<file path="src/rtl/addsub_seq_if.sv">
// Command, adder and result signals of the addsub sequencer.
// The sequencer uses the slave modport; the environment that feeds it uses master.
interface addsub_seq_if;
  logic        cmd_valid;
  logic        cmd_ready;
  logic [15:0] cmd_a;
  logic [15:0] cmd_b;
  logic        cmd_sub;
  logic        cmd_wide;
  logic [7:0]  add_a;
  logic [7:0]  add_b;
  logic        add_cin;
  logic        add_sub;
  logic [7:0]  add_sum;
  logic        add_cout;
  logic        res_valid;
  logic        res_ready;
  logic [15:0] res_data;
  logic        res_c;
  logic        res_v;
  logic        res_n;
  logic        res_z;

  modport slave (
    input  cmd_valid, cmd_a, cmd_b, cmd_sub, cmd_wide, add_sum, add_cout, res_ready,
    output cmd_ready, add_a, add_b, add_cin, add_sub,
    output res_valid, res_data, res_c, res_v, res_n, res_z
  );

  modport master (
    output cmd_valid, cmd_a, cmd_b, cmd_sub, cmd_wide, add_sum, add_cout, res_ready,
    input  cmd_ready, add_a, add_b, add_cin, add_sub,
    input  res_valid, res_data, res_c, res_v, res_n, res_z
  );
endinterface

</file>
<file path="src/rtl/addsub_seq.sv">
// Byte-serial 8/16-bit add/subtract sequencer around an external 8-bit addsub adder.
// Holds the result and C/V/N/Z flags on a valid/ready output until consumed.
module addsub_seq (
  input logic           clk,
  input logic           rst,
  addsub_seq_if.slave   bus
);

  typedef enum logic [1:0] {StIdle, StLo, StHi, StDone} state_e;

  state_e      state_q;
  logic [15:0] a_q;
  logic [15:0] b_q;
  logic        sub_q;
  logic        wide_q;
  logic        carry_q;
  logic [15:0] res_q;
  logic        c_q;
  logic        v_q;
  logic        n_q;
  logic        z_q;

  logic        v_lo;
  logic        v_hi;

  // Overflow when operands (B as seen by the adder) agree in sign but the result does not.
  always_comb begin
    v_lo = (a_q[7] == (b_q[7] ^ sub_q)) && (bus.add_sum[7] != a_q[7]);
    v_hi = (a_q[15] == (b_q[15] ^ sub_q)) && (bus.add_sum[7] != a_q[15]);
  end

  always_ff @(posedge clk) begin
    if (rst) begin
      state_q <= StIdle;
      a_q     <= '0;
      b_q     <= '0;
      sub_q   <= 1'b0;
      wide_q  <= 1'b0;
      carry_q <= 1'b0;
      res_q   <= '0;
      c_q     <= 1'b0;
      v_q     <= 1'b0;
      n_q     <= 1'b0;
      z_q     <= 1'b0;
    end else begin
      unique case (state_q)
        StIdle: begin
          if (bus.cmd_valid) begin
            a_q     <= bus.cmd_a;
            b_q     <= bus.cmd_b;
            sub_q   <= bus.cmd_sub;
            wide_q  <= bus.cmd_wide;
            state_q <= StLo;
          end
        end
        StLo: begin
          res_q[7:0] <= bus.add_sum;
          carry_q    <= bus.add_cout;
          if (wide_q) begin
            state_q <= StHi;
          end else begin
            res_q[15:8] <= 8'h00;
            c_q         <= bus.add_cout;
            v_q         <= v_lo;
            n_q         <= bus.add_sum[7];
            z_q         <= (bus.add_sum == 8'h00);
            state_q     <= StDone;
          end
        end
        StHi: begin
          res_q[15:8] <= bus.add_sum;
          c_q         <= bus.add_cout;
          v_q         <= v_hi;
          n_q         <= bus.add_sum[7];
          z_q         <= ({bus.add_sum, res_q[7:0]} == 16'h0000);
          state_q     <= StDone;
        end
        StDone: begin
          if (bus.res_ready) begin
            state_q <= StIdle;
          end
        end
        default: state_q <= StIdle;
      endcase
    end
  end

  always_comb begin
    bus.add_a   = 8'h00;
    bus.add_b   = 8'h00;
    bus.add_cin = 1'b0;
    bus.add_sub = 1'b0;
    unique case (state_q)
      StLo: begin
        bus.add_a   = a_q[7:0];
        bus.add_b   = b_q[7:0];
        bus.add_sub = sub_q;
        bus.add_cin = sub_q;
      end
      StHi: begin
        bus.add_a   = a_q[15:8];
        bus.add_b   = b_q[15:8];
        bus.add_sub = sub_q;
        bus.add_cin = carry_q;
      end
      default: ;
    endcase
  end

  // Ready is masked by reset so a command presented alongside rst is never taken.
  assign bus.cmd_ready = (state_q == StIdle) && !rst;
  assign bus.res_valid = (state_q == StDone);
  assign bus.res_data  = res_q;
  assign bus.res_c     = c_q;
  assign bus.res_v     = v_q;
  assign bus.res_n     = n_q;
  assign bus.res_z     = z_q;

endmodule

</file>
<file path="src/flat_wrapper.sv">
// flat-port wrapper written by rule: the top's interface ports become plain ports
module addsub_seq_flat 
  (clk, rst, bus_cmd_valid, bus_cmd_a, bus_cmd_b, bus_cmd_sub, bus_cmd_wide, bus_add_sum, bus_add_cout, bus_res_ready, bus_cmd_ready, bus_add_a, bus_add_b, bus_add_cin, bus_add_sub, bus_res_valid, bus_res_data, bus_res_c, bus_res_v, bus_res_n, bus_res_z);
  addsub_seq_if bus_i ();
  input logic clk;
  input logic rst;
  input wire logic [$bits(bus_i.cmd_valid)-1:0] bus_cmd_valid;
  input wire logic [$bits(bus_i.cmd_a)-1:0] bus_cmd_a;
  input wire logic [$bits(bus_i.cmd_b)-1:0] bus_cmd_b;
  input wire logic [$bits(bus_i.cmd_sub)-1:0] bus_cmd_sub;
  input wire logic [$bits(bus_i.cmd_wide)-1:0] bus_cmd_wide;
  input wire logic [$bits(bus_i.add_sum)-1:0] bus_add_sum;
  input wire logic [$bits(bus_i.add_cout)-1:0] bus_add_cout;
  input wire logic [$bits(bus_i.res_ready)-1:0] bus_res_ready;
  output wire logic [$bits(bus_i.cmd_ready)-1:0] bus_cmd_ready;
  output wire logic [$bits(bus_i.add_a)-1:0] bus_add_a;
  output wire logic [$bits(bus_i.add_b)-1:0] bus_add_b;
  output wire logic [$bits(bus_i.add_cin)-1:0] bus_add_cin;
  output wire logic [$bits(bus_i.add_sub)-1:0] bus_add_sub;
  output wire logic [$bits(bus_i.res_valid)-1:0] bus_res_valid;
  output wire logic [$bits(bus_i.res_data)-1:0] bus_res_data;
  output wire logic [$bits(bus_i.res_c)-1:0] bus_res_c;
  output wire logic [$bits(bus_i.res_v)-1:0] bus_res_v;
  output wire logic [$bits(bus_i.res_n)-1:0] bus_res_n;
  output wire logic [$bits(bus_i.res_z)-1:0] bus_res_z;
  assign bus_i.cmd_valid = bus_cmd_valid;
  assign bus_i.cmd_a = bus_cmd_a;
  assign bus_i.cmd_b = bus_cmd_b;
  assign bus_i.cmd_sub = bus_cmd_sub;
  assign bus_i.cmd_wide = bus_cmd_wide;
  assign bus_i.add_sum = bus_add_sum;
  assign bus_i.add_cout = bus_add_cout;
  assign bus_i.res_ready = bus_res_ready;
  assign bus_cmd_ready = bus_i.cmd_ready;
  assign bus_add_a = bus_i.add_a;
  assign bus_add_b = bus_i.add_b;
  assign bus_add_cin = bus_i.add_cin;
  assign bus_add_sub = bus_i.add_sub;
  assign bus_res_valid = bus_i.res_valid;
  assign bus_res_data = bus_i.res_data;
  assign bus_res_c = bus_i.res_c;
  assign bus_res_v = bus_i.res_v;
  assign bus_res_n = bus_i.res_n;
  assign bus_res_z = bus_i.res_z;
  addsub_seq u_core (.clk(clk), .rst(rst), .bus(bus_i));
endmodule
</file>
<file path="config.mk">
export PLATFORM = ihp-sg13g2
export DESIGN_NAME = addsub_seq_flat
export DESIGN_NICKNAME = d
export VERILOG_FILES = /design/src/rtl/addsub_seq_if.sv /design/src/rtl/addsub_seq.sv /design/src/flat_wrapper.sv
export SDC_FILE = /design/constraint.sdc
export NUM_CORES = 1
export LEC_CHECK = 0
export ABC_CLOCK_PERIOD_IN_PS = 1800
export BUFFER_PORTS_ARGS = -buffer_cell sg13g2_buf_2
export CORE_MARGIN = 18
export CORE_UTILIZATION = 56
export CTS_CLUSTER_DIAMETER = 100
export CTS_CLUSTER_SIZE = 8
export DETAILED_ROUTE_END_ITERATION = 10
export PLACE_DENSITY = 0.95
export RECOVER_POWER = 100
export SYNTH_ARGS = -nofsm -noshare
export SYNTH_HDL_FRONTEND = slang
export SYNTH_SLANG_ARGS = --single-unit
</file>
<file path="constraint.sdc">
create_clock -name clk -period 1.8 [get_ports clk]
set_input_delay 0.18 -clock clk [delete_from_list [all_inputs] [get_ports clk]]
set_output_delay 0.18 -clock clk [all_outputs]
set_load 0.005 [all_outputs]
</file>
<file path="ihp-sg13g2_excerpts/config.mk">
# Excerpt of ihp-sg13g2/config.mk
# A value set with ?= is a default, which the design's own settings replace.
export DONT_USE_CELLS += \
sg13g2_lgcp_1 \
sg13g2_sighold \
sg13g2_slgcp_1 \
sg13g2_dfrbp_2
export MIN_ROUTING_LAYER    ?= Metal2
export MAX_ROUTING_LAYER    ?= Metal5
</file>
<file path="ihp-sg13g2_excerpts/tech.lef">
# Excerpt of ihp-sg13g2/lef/sg13g2_tech.lef
LAYER Metal2
  TYPE ROUTING ;
  DIRECTION VERTICAL ;
  PITCH 0.48 ;
  WIDTH 0.20 ;
END Metal2
LAYER Metal3
  TYPE ROUTING ;
  DIRECTION HORIZONTAL ;
  PITCH 0.42 ;
  WIDTH 0.20 ;
END Metal3
LAYER Metal4
  TYPE ROUTING ;
  DIRECTION VERTICAL ;
  PITCH 0.48 ;
  WIDTH 0.20 ;
END Metal4
LAYER Metal5
  TYPE ROUTING ;
  DIRECTION HORIZONTAL ;
  PITCH 0.42 ;
  WIDTH 0.20 ;
END Metal5
# Excerpt of ihp-sg13g2/lef/sg13g2_stdcell.lef
SITE CoreSite
  CLASS CORE ;
  SIZE 0.48 BY 3.78 ;
END CoreSite
</file>
<file path="ihp-sg13g2_excerpts/setRC.tcl">
# Excerpt of ihp-sg13g2/setRC.tcl
# Resistance in kohm and capacitance in pF, per um of wire. Final timing uses extracted values instead.
set_layer_rc -layer Metal2 -resistance 2.53519E-03 -capacitance 1.69121E-04
set_layer_rc -layer Metal3 -resistance 1.54329E-03 -capacitance 1.82832E-04
set_layer_rc -layer Metal4 -resistance 6.31424E-04 -capacitance 1.66454E-04
set_layer_rc -layer Metal5 -resistance 6.84051E-04 -capacitance 8.57431E-05
set_wire_rc -signal -resistance 2.07259E-03 -capacitance 1.73072E-04
set_wire_rc -clock -resistance 2.48603E-03 -capacitance 1.44812E-04
</file>
<file path="ihp-sg13g2_excerpts/cells.lib">
/* Parts of the Liberty data used for synthesis and timing (excerpt, values as in the source). It
   holds, for a selection of cell families, the type with the most instances after synthesis of run
   1. Some cells of the worst setup path after synthesis of run 1 are included. Delay tables are
   given for some arcs of that path, cut to the rows and columns near its slews and loads. Where
   several tables fit an arc's edges, the slowest sets its delay; tables that set no delay on this
   path are left out. Everything else is left out. */
/* ihp-sg13g2/lib/sg13g2_stdcell_typ_1p20V_25C.lib */
library (sg13g2_stdcell_typ_1p20V_25C) {
  delay_model : table_lookup;
  capacitive_load_unit (1,pf);
  leakage_power_unit : "1pW";
  time_unit : "1ns";
  voltage_unit : "1V";
  input_threshold_pct_fall : 50;
  input_threshold_pct_rise : 50;
  nom_temperature : 25;
  nom_voltage : 1.2;
  output_threshold_pct_fall : 50;
  output_threshold_pct_rise : 50;
  slew_lower_threshold_pct_fall : 20;
  slew_lower_threshold_pct_rise : 20;
  slew_upper_threshold_pct_fall : 80;
  slew_upper_threshold_pct_rise : 80;
  operating_conditions (sg13g2_stdcell_typ_1p20V_25C) {
    process : 1;
    temperature : 25;
    voltage : 1.2;
  }
  lu_table_template (TIMING_DELAY_7x7ds1) {
    variable_1 : input_net_transition;
    variable_2 : total_output_net_capacitance;
  }
  cell (sg13g2_a21oi_1) {
    area : 9.072;
    cell_leakage_power : 114.477;
    pin (Y) {
      direction : "output";
      function : "!((A1*A2)+B1)";
    }
    pin (A1) {
      direction : "input";
      capacitance : 0.00301392;
      rise_capacitance : 0.00298592;
      fall_capacitance : 0.00304192;
    }
    pin (A2) {
      direction : "input";
      capacitance : 0.00304949;
      rise_capacitance : 0.00309582;
      fall_capacitance : 0.00300316;
    }
    pin (B1) {
      direction : "input";
      capacitance : 0.00287829;
      rise_capacitance : 0.0029488;
      fall_capacitance : 0.00280779;
    }
  }
  cell (sg13g2_a22oi_1) {
    area : 10.8486;
    pin (Y) {
      direction : "output";
      function : "!((A1*A2)+(B1*B2))";
      timing () {
        related_pin : "A2";
        timing_sense : negative_unate;
        timing_type : combinational;
        when : "(A1 * B1)";
        cell_fall (TIMING_DELAY_7x7ds1) {
          index_1 ("0.0186, 0.0966");
          index_2 ("0.001, 0.0234");
          values ( \
            "0.0483823, 0.143352", \
            "0.0785711, 0.180684" \
          );
        }
      }
    }
    pin (A1) {
      direction : "input";
      capacitance : 0.00310361;
      rise_capacitance : 0.00308057;
      fall_capacitance : 0.00312665;
    }
    pin (A2) {
      direction : "input";
      capacitance : 0.00309569;
      rise_capacitance : 0.00314706;
      fall_capacitance : 0.00304433;
    }
    pin (B1) {
      direction : "input";
      capacitance : 0.00303787;
      rise_capacitance : 0.00317505;
      fall_capacitance : 0.0029007;
    }
    pin (B2) {
      direction : "input";
      capacitance : 0.00301539;
      rise_capacitance : 0.00307879;
      fall_capacitance : 0.002952;
    }
  }
  cell (sg13g2_buf_2) {
    area : 9.072;
    pin (X) {
      direction : "output";
      function : "A";
      timing () {
        related_pin : "A";
        timing_sense : positive_unate;
        timing_type : combinational;
        cell_rise (TIMING_DELAY_7x7ds1) {
          index_1 ("0.0186, 0.0966");
          index_2 ("0.001, 0.0468");
          values ( \
            "0.0560683, 0.126202", \
            "0.0935084, 0.164723" \
          );
        }
      }
    }
    pin (A) {
      direction : "input";
      capacitance : 0.00261926;
      rise_capacitance : 0.002663;
      fall_capacitance : 0.00257552;
    }
  }
  cell (sg13g2_dfrbpq_1) {
    area : 48.9888;
    cell_leakage_power : 510.516;
    pin (Q) {
      direction : "output";
      function : "IQ";
      timing () {
        related_pin : "CLK";
        timing_sense : non_unate;
        timing_type : rising_edge;
        cell_rise (TIMING_DELAY_7x7ds1) {
          index_1 ("0.0186, 0.0966");
          index_2 ("0.001, 0.0234, 0.039");
          values ( \
            "0.156312, 0.221556, 0.264872", \
            "0.193883, 0.259702, 0.303134" \
          );
        }
      }
    }
    pin (CLK) {
      direction : "input";
      capacitance : 0.00276968;
      rise_capacitance : 0.00296935;
      fall_capacitance : 0.00253673;
    }
    pin (D) {
      direction : "input";
      capacitance : 0.00141962;
      rise_capacitance : 0.00140953;
      fall_capacitance : 0.00142972;
    }
    pin (RESET_B) {
      direction : "input";
      capacitance : 0.00508666;
      rise_capacitance : 0.00509659;
      fall_capacitance : 0.00507838;
    }
    ff (IQ,IQN) {
      clear : "RESET_B'";
      clocked_on : "CLK";
      next_state : "D";
    }
  }
  cell (sg13g2_inv_1) {
    area : 5.4432;
    cell_leakage_power : 63.0032;
    pin (Y) {
      direction : "output";
      function : "!(A)";
      timing () {
        related_pin : "A";
        timing_sense : negative_unate;
        timing_type : combinational;
        cell_rise (TIMING_DELAY_7x7ds1) {
          index_1 ("0.0186, 0.0966");
          index_2 ("0.001, 0.0234");
          values ( \
            "0.0205647, 0.0848969", \
            "0.0398334, 0.127379" \
          );
        }
      }
    }
    pin (A) {
      direction : "input";
      capacitance : 0.00286745;
      rise_capacitance : 0.0029192;
      fall_capacitance : 0.00281571;
    }
  }
  cell (sg13g2_nand2_1) {
    area : 7.2576;
    cell_leakage_power : 81.2456;
    pin (Y) {
      direction : "output";
      function : "!(A*B)";
    }
    pin (A) {
      direction : "input";
      capacitance : 0.00288593;
      rise_capacitance : 0.00292764;
      fall_capacitance : 0.00284422;
    }
    pin (B) {
      direction : "input";
      capacitance : 0.00297812;
      rise_capacitance : 0.00309603;
      fall_capacitance : 0.0028602;
    }
  }
  cell (sg13g2_nor2_1) {
    area : 7.2576;
    cell_leakage_power : 82.9235;
    pin (Y) {
      direction : "output";
      function : "!(A+B)";
    }
    pin (A) {
      direction : "input";
      capacitance : 0.00304068;
      rise_capacitance : 0.00301218;
      fall_capacitance : 0.00306918;
    }
    pin (B) {
      direction : "input";
      capacitance : 0.00291906;
      rise_capacitance : 0.00299277;
      fall_capacitance : 0.00284534;
    }
  }
  cell (sg13g2_nor2b_2) {
    area : 12.7008;
    pin (Y) {
      direction : "output";
      function : "!(A+!B_N)";
      timing () {
        related_pin : "B_N";
        timing_sense : positive_unate;
        timing_type : combinational;
        cell_rise (TIMING_DELAY_7x7ds1) {
          index_1 ("0.0966, 0.174, 0.3294");
          index_2 ("0.001, 0.0468, 0.078");
          values ( \
            "0.116584, 0.252127, 0.34221", \
            "0.14183, 0.278166, 0.368214", \
            "0.178896, 0.316831, 0.406917" \
          );
        }
      }
    }
    pin (A) {
      direction : "input";
      capacitance : 0.00567165;
      rise_capacitance : 0.00582798;
      fall_capacitance : 0.00551533;
    }
    pin (B_N) {
      direction : "input";
      capacitance : 0.00268047;
      rise_capacitance : 0.00272502;
      fall_capacitance : 0.00263592;
    }
  }
}
</file>
* The excerpt's cells in the synthesized netlist of run 1
** Instances and area
- nand2_1 :: count 92, total area 667.7 µm²
- dfrbpq_1 :: count 57, total area 2792.4 µm²
- a21oi_1 :: count 47, total area 426.4 µm²
- a22oi_1 :: count 26, total area 282.1 µm²
- inv_1 :: count 20, total area 108.9 µm²
- nor2_1 :: count 10, total area 72.6 µm²
- buf_2 :: count 7, total area 63.5 µm²
- nor2b_2 :: count 1, total area 12.7 µm²
- other types (18) :: count 40, total area 489.9 µm²
- total :: count 300, total area 4916.0 µm²

* Slew, load and delay along the worst setup path after synthesis of run 1
No wires, ideal clock.
** Start of the path
- Path kind :: reg2out
- Clock arrival at the launching flip-flop :: 0.0000 ns
** Arcs
- dfrbpq_1 :: arc CLK->Q, edge in and out rise->rise, input transition 0.0000 ns, load capacitance 0.0240 pF, arc delay 0.2140 ns, output arrival 0.2140 ns
- nor2b_2 :: arc B_N->Y, edge in and out rise->rise, input transition 0.1054 ns, load capacitance 0.0088 pF, arc delay 0.1427 ns, output arrival 0.3567 ns
- buf_2 :: arc A->X, edge in and out rise->rise, input transition 0.0624 ns, load capacitance 0.0313 pF, arc delay 0.1239 ns, output arrival 0.4806 ns
- buf_2 :: arc A->X, edge in and out rise->rise, input transition 0.0748 ns, load capacitance 0.0318 pF, arc delay 0.1307 ns, output arrival 0.6113 ns
- a22oi_1 :: arc A2->Y, edge in and out rise->fall, input transition 0.0759 ns, load capacitance 0.0028 pF, arc delay 0.0787 ns, output arrival 0.6900 ns
- inv_1 :: arc A->Y, edge in and out fall->rise, input transition 0.0490 ns, load capacitance 0.0050 pF, arc delay 0.0412 ns, output arrival 0.7312 ns
** End of the path
- Arrival :: 0.7312 ns
- Data required time :: 1.6200 ns
- Path slack :: 0.8888 ns

==> results.cfg, run 1 <==
[place]
dp_slack_ns = 0.528
io_buffers = 86
gp_congestion = 0.530
post_dp_cell_area_um2 = 6050
hpwl_um = 8190

[routing]
drtAntennaViolNets = 0
drt-total-wl_um = 10900
drt-initial-drc-count = 158
wire_per_inst_um = 22.7
wl_metal2_um = 6330
dr.pass1.iters = 4
vias_per_cell = 5.34
dr_wl_metal3_um = 4260
dr_wl_metal4_um = 359
vias = 2572
post-route-drc-count = 0

[job]
drv_cap = 0

[logic_synthesis]
ys.flop_type = dfrbpq_1
synth.most_common_cell = nand2_1
synthTopCellsByArea = dfrbpq_1 (57%), nand2_1 (14%), a21oi_1 (8.7%)
synth.avg_cell_area_um2 = 16.4
ys_warn_count = 1
syn_inst = 300
ys_seq_area_share_pct = 56.8
yosysTopAreaCell = dfrbpq_1
synthTopCellsByCount = nand2_1 (92), dfrbpq_1 (57), a21oi_1 (47), a22oi_1 (26), inv_1 (20)
synth_top_area_share_pct = 56.8
yosysUniqueCellTypes = 26
syn_area_um2 = 4920
synth_seq_cells = 57

[worst_setup_path]
worst_r2r_endpoint = u_core.bus.res_z
start_kind = flip-flop
reg2regPathDepth = 6
cp-end-kind = output port
timing.rr.start = u_core.state_q[0]
cp.required_ns = 1.62
path_class = flip-flop to output port
worstPathCellList = nor2b_1 > buf_1 > buf_1 > a22oi_1 > inv_1 > buf_1
crit_path_max_incr_delay_ns = 0.23
crit_slowest_cell = dfrbpq_1
critical_path_buf_inv_count = 4
cpMostUsedCell = buf_1
crit_path_max_fanout = 8
cp.arrival_ns = 1.43
cp-startpoint = u_core.state_q[1]
critical_path.top_delay_family = buffers and inverters
r2r_slack_ns = 0.38

[finish]
fin_area_um2 = 6530
syn_to_final_growth_pct = 32.8
fill_cells = 394
nets = 524
drive_gt1_share_pct = 13.3
antenna_cells = 0

[die]
die-area_um2 = 16800
rows = 24
tapCellCount = 0
start_util_pct = 58.2
die_w_um = 130
core_um2 = 8450
die_h_um = 130
num_io_pins = 87

[clock_tree]
cts_resized = 0
clock-sinks = 57
cts_setup_buffers = 0
root_buffer = buf_4
cts_tree = built
clk_pin_slew_ns = 0.03
cts_buffers = 17
cts_htree_levels = 4
clock_latency_ns = 0.33
clk_path_buf_depth = 2

[status]
outcome = finished with violations
violations = fanout limit

[sta]
setup_violations = 0
max_freq_mhz = 622
drv_fanout = 1
postLayoutSetupSlackWorst_ns = 0.191
tns_ns = 0
max-slew-margin-rel_pct = 87.8
tightestPinTransition_ns = 0.307
final.period_utilization_pct = 89.4
hold_viol = 0
finalMaxSlewViolations = 0
rsz0062_at_grt = false
min_period_ns = 1.61
fin_skew_ns = 0.00279

[global_routing]
gr-usage-metal3_pct = 12.1
antenna_found_initial = 0
grt_start_max_net_pins = 17
use_metal4_pct = 0
grt_pass1_vias = 2583
track_usage_pct = 8.79
overflow = 0
grt_pass1_wl_um = 16400
grt_most_used_layer = Metal2
metal2_usage_pct = 24.7

[power]
p_per_area_nw_per_um2 = 487
vdd_drop_max_mv = 3.98
cellLeakagePower_nw = 152

[worst_hold_path]
hp-start = bus_cmd_a[1]
min_to = u_core.a_q[1]
whs_path_depth = 3
hold_path.class = input port to flip-flop
[final cells by class]
type	count	area, um^2	area share [%]
clock inverter	7	38.1	0.583
multi-input combinational	202	1750	26.7
clock buffer	17	392	6.00
inverter	20	109	1.67
sequential	57	2790	42.7
tie	57	414	6.33
timing repair buffer	122	1040	15.9
[worst min-delay path: cells and delay by family]
kind / cells / cell delay [ns]
and+or+nand+nor: 1 / 0.03
AOI/OAI and AO/OA: 1 / 0.05
buffers and inverters: 1 / 0.06
[layer usage]
metal	part of all wire, %	vias to the layer above
Metal5	0	-
Metal1	-	1345
Metal4	3.3	0
Metal2	58	1161
Metal3	39	66
[report_power, final]
group / total, mW / internal, mW / switching [mW]
logic: 0.287 / 0.118 / 0.169
clock network: 1.05 / 0.679 / 0.367
registers: 1.85 / 1.81 / 0.0314
total: 3.18 / 2.61 / 0.568
[metrics by stage]
step           hold slack, ns  total power, mW  util [%]  std cells
6_report               0.0245             3.18      77.3        482
4_1_cts               0.00732             3.19      76.7        474
3_5_place_dp            0.290             2.14      71.6        450
3_3_place_gp            0.283             2.13      71.6        450
5_1_grt             -0.000864             3.29      77.3        482
2_1_floorplan           0.278             2.04         -        356
[registers in the layout, indices dropped and copies added, names as in the netlist]
name / flops
u_core.a_q: 16
u_core.state_q: 2
u_core.bus.res_z: 1
u_core.bus.res_data: 16
u_core.carry_q: 1
u_core.bus.res_n: 1
u_core.wide_q: 1
u_core.b_q: 16
u_core.bus.res_v: 1
u_core.bus.res_c: 1
u_core.sub_q: 1
[cell usage in the layout, fill, tap and decap left out, types with 2 or more instances in the layout]
cell,Yosys,layout
dfrbpq_1,57,57
o21ai_1,2,2
mux2_1,2,2
nor2_1,10,10
xnor2_1,2,2
nor4_1,4,4
a21oi_1,47,48
buf_8,5,16
inv_1,20,27
dlygate4sd3_1,0,8
and2_1,2,2
buf_1,6,68
tiehi,1,57
a22oi_1,26,26
buf_2,7,46
nand2_1,92,93
nor2b_1,5,5
nand2b_1,2,2
[worst max-delay path by stage]
stage / end / slack, ns / depth (start not counted)
after floorplan: bus_add_a[5] / 0.89 / 5
after global placement: u_core.bus.res_n / 0.56 / 6
after detailed placement: u_core.bus.res_z / 0.53 / 6
after CTS: bus_add_b[2] / 0.21 / 6
after global routing: bus_add_b[5] / 0.06 / 6
final: bus_add_b[5] / 0.19 / 6
[cells by family after synthesis]
group | count (synthesis) | synth area share (%)
xor gates and xnor gates | 2 | 0.591
muxes | 2 | 0.738
other | 1 | 0.148
DFF | 57 | 56.8
AOI/OAI and AO/OA | 78 | 15.6
and+or+nand+nor | 120 | 18.7
buffers and inverters | 40 | 7.38
[timing repair]
action,4_1_cts,5_1_grt
endpoints found under the setup margin,0,0
endpoints found under the hold margin,0,8
hold buffers,0,8
(Power assumes the default switching activity.)
==> inputs of run 2 (changes only) <==
Settings changed: CORE_UTILIZATION 56 to 58, CTS_BUF_LIST set to sg13g2_buf_4.
==> results.cfg, run 2 (same netlist as run 1, synthesis figures left out) <==
[sta]
finalMaxSlewViolations = 0
min_period_ns = 1.57
max_freq_mhz = 637
tns_ns = 0
tightestPinTransition_ns = 0.344
max-slew-margin-rel_pct = 86.3
final.period_utilization_pct = 87.2
postLayoutSetupSlackWorst_ns = 0.230
holdWs_ns = 0.0691
fin_skew_ns = 0.00541
rsz0062_at_grt = false
setup_violations = 0
drv_fanout = 1
hold_viol = 0

[worst_setup_path]
path_class = flip-flop to output port
cp.required_ns = 1.62
cp.arrival_ns = 1.39
worst_r2r_endpoint = u_core.bus.res_z
start_kind = flip-flop
r2r_slack_ns = 0.51
timing.rr.start = u_core.state_q[0]
reg2regPathDepth = 5
cp-startpoint = u_core.state_q[0]
crit_path_end = bus_add_a[5]
crit_path_max_fanout = 8
cp-end-kind = output port

[job]
drv_cap = 0

[clock_tree]
clk_path_buf_depth = 2
root_buffer = buf_4
cts_htree_levels = 4
clock_latency_ns = 0.27
clock-sinks = 57
cts_resized = 0
cts_buffers = 17
clk_pin_slew_ns = 0.04
cts_setup_buffers = 0
cts_tree = built
ctsHoldBuffers = 0

[die]
start_util_pct = 59.1
die_h_um = 128
core_um2 = 8320
num_io_pins = 87
tapCellCount = 0
die_w_um = 128
rows = 24
die-area_um2 = 16400

[place]
dp_slack_ns = 0.491
hpwl_um = 8430
io_buffers = 86
gp_congestion = 0.491

[routing]
dr.pass1.iters = 4
drt-initial-drc-count = 156
dr_wl_metal4_um = 458
vias_per_cell = 5.31
wire_per_inst_um = 21.5
post-route-drc-count = 0
dr_wl_metal3_um = 3960
vias = 2523
drt-total-wl_um = 10200
drtAntennaViolNets = 0
wl_metal2_um = 5780

[finish]
nets = 517
antenna_cells = 0
final_cell_mix = nand2_1 (92), buf_1 (69), dfrbpq_1 (57), tiehi (57), a21oi_1 (48)
fill_cells = 405
final_common_cell = nand2_1
syn_to_final_growth_pct = 27.5
drive_gt1_share_pct = 13.7

[global_routing]
grt_pass1_vias = 2525
track_usage_pct = 8.94
grt_start_max_net_pins = 17
overflow = 0
antenna_found_initial = 0
grt_pass1_wl_um = 16000

[status]
outcome = finished with violations
violations = fanout limit

[worst_hold_path]
hold_path.class = input port to flip-flop

[power]
vdd_drop_max_mv = 5.54
p_per_area_nw_per_um2 = 442
cellLeakagePower_nw = 153
==> run 2: cell types whose count changed in the layout (fill, tap and decap cells not counted) <==
cell           before  now
buf_8              16    0
buf_1              68   69
dlygate4sd3_1       8    0
nand2_2             0    1
nand2_1            93   92
buf_4               1   17
==> run 2: worst max-delay path, cell delays in order (launching register included) <==
cell and delay [ns]:
dfrbpq_1 0.26, nor2b_2 0.20, buf_1 0.19, buf_1 0.21, a22oi_1 0.12, inv_1 0.05
buf_1 0.08
==> run 2: worst min-delay path by stage <==
stage | from | end | slack [ns] | depth (start not counted)
global route | rst | u_core.sub_q | 0.04 | 2
floorplan | u_core.a_q[10] | u_core.a_q[10] | 0.28 | 2
global placement | u_core.bus.res_n | u_core.bus.res_n | 0.28 | 2
detailed placement | u_core.b_q[11] | u_core.b_q[11] | 0.29 | 2
finish | rst | u_core.sub_q | 0.07 | 2
CTS | rst | u_core.sub_q | 0.06 | 2
==> run 2: power breakdown <==
part	internal (mW)	switching, mW	total [mW]
Sequential	1.81	0.0338	1.85
Combinational	0.109	0.162	0.272
Clock	0.353	0.296	0.650
Total	2.28	0.492	2.77
==> run 2: area by class of cell <==
class	instances	area [um^2]	share of cell area, %
Clock inverter	7	38.1	0.608
Inverter	20	109	1.74
Tie cell	57	414	6.60
Clock buffer	17	247	3.94
Multi-Input combinational cell	202	1750	27.9
Timing Repair Buffer	115	918	14.6
Sequential cell	57	2790	44.6
==> run 2: stage by stage <==
step	power (mW)	util, %	instance area [um^2]	std cells
2_1_floorplan	2.04	-	5320	356
5_1_grt	2.88	75.3	6270	475
3_5_place_dp	2.14	72.9	6060	451
6_report	2.77	75.3	6270	475
3_3_place_gp	2.13	72.9	6060	451
4_1_cts	2.79	76.3	6340	475
==> run 2: layer usage <==
layer,GRT usage [%],part of all wire [%],up-vias
Metal5,0,0,-
Metal4,0.177,4.5,0
Metal3,12.6,39,86
Metal2,24.5,57,1102
Metal1,-,-,1335
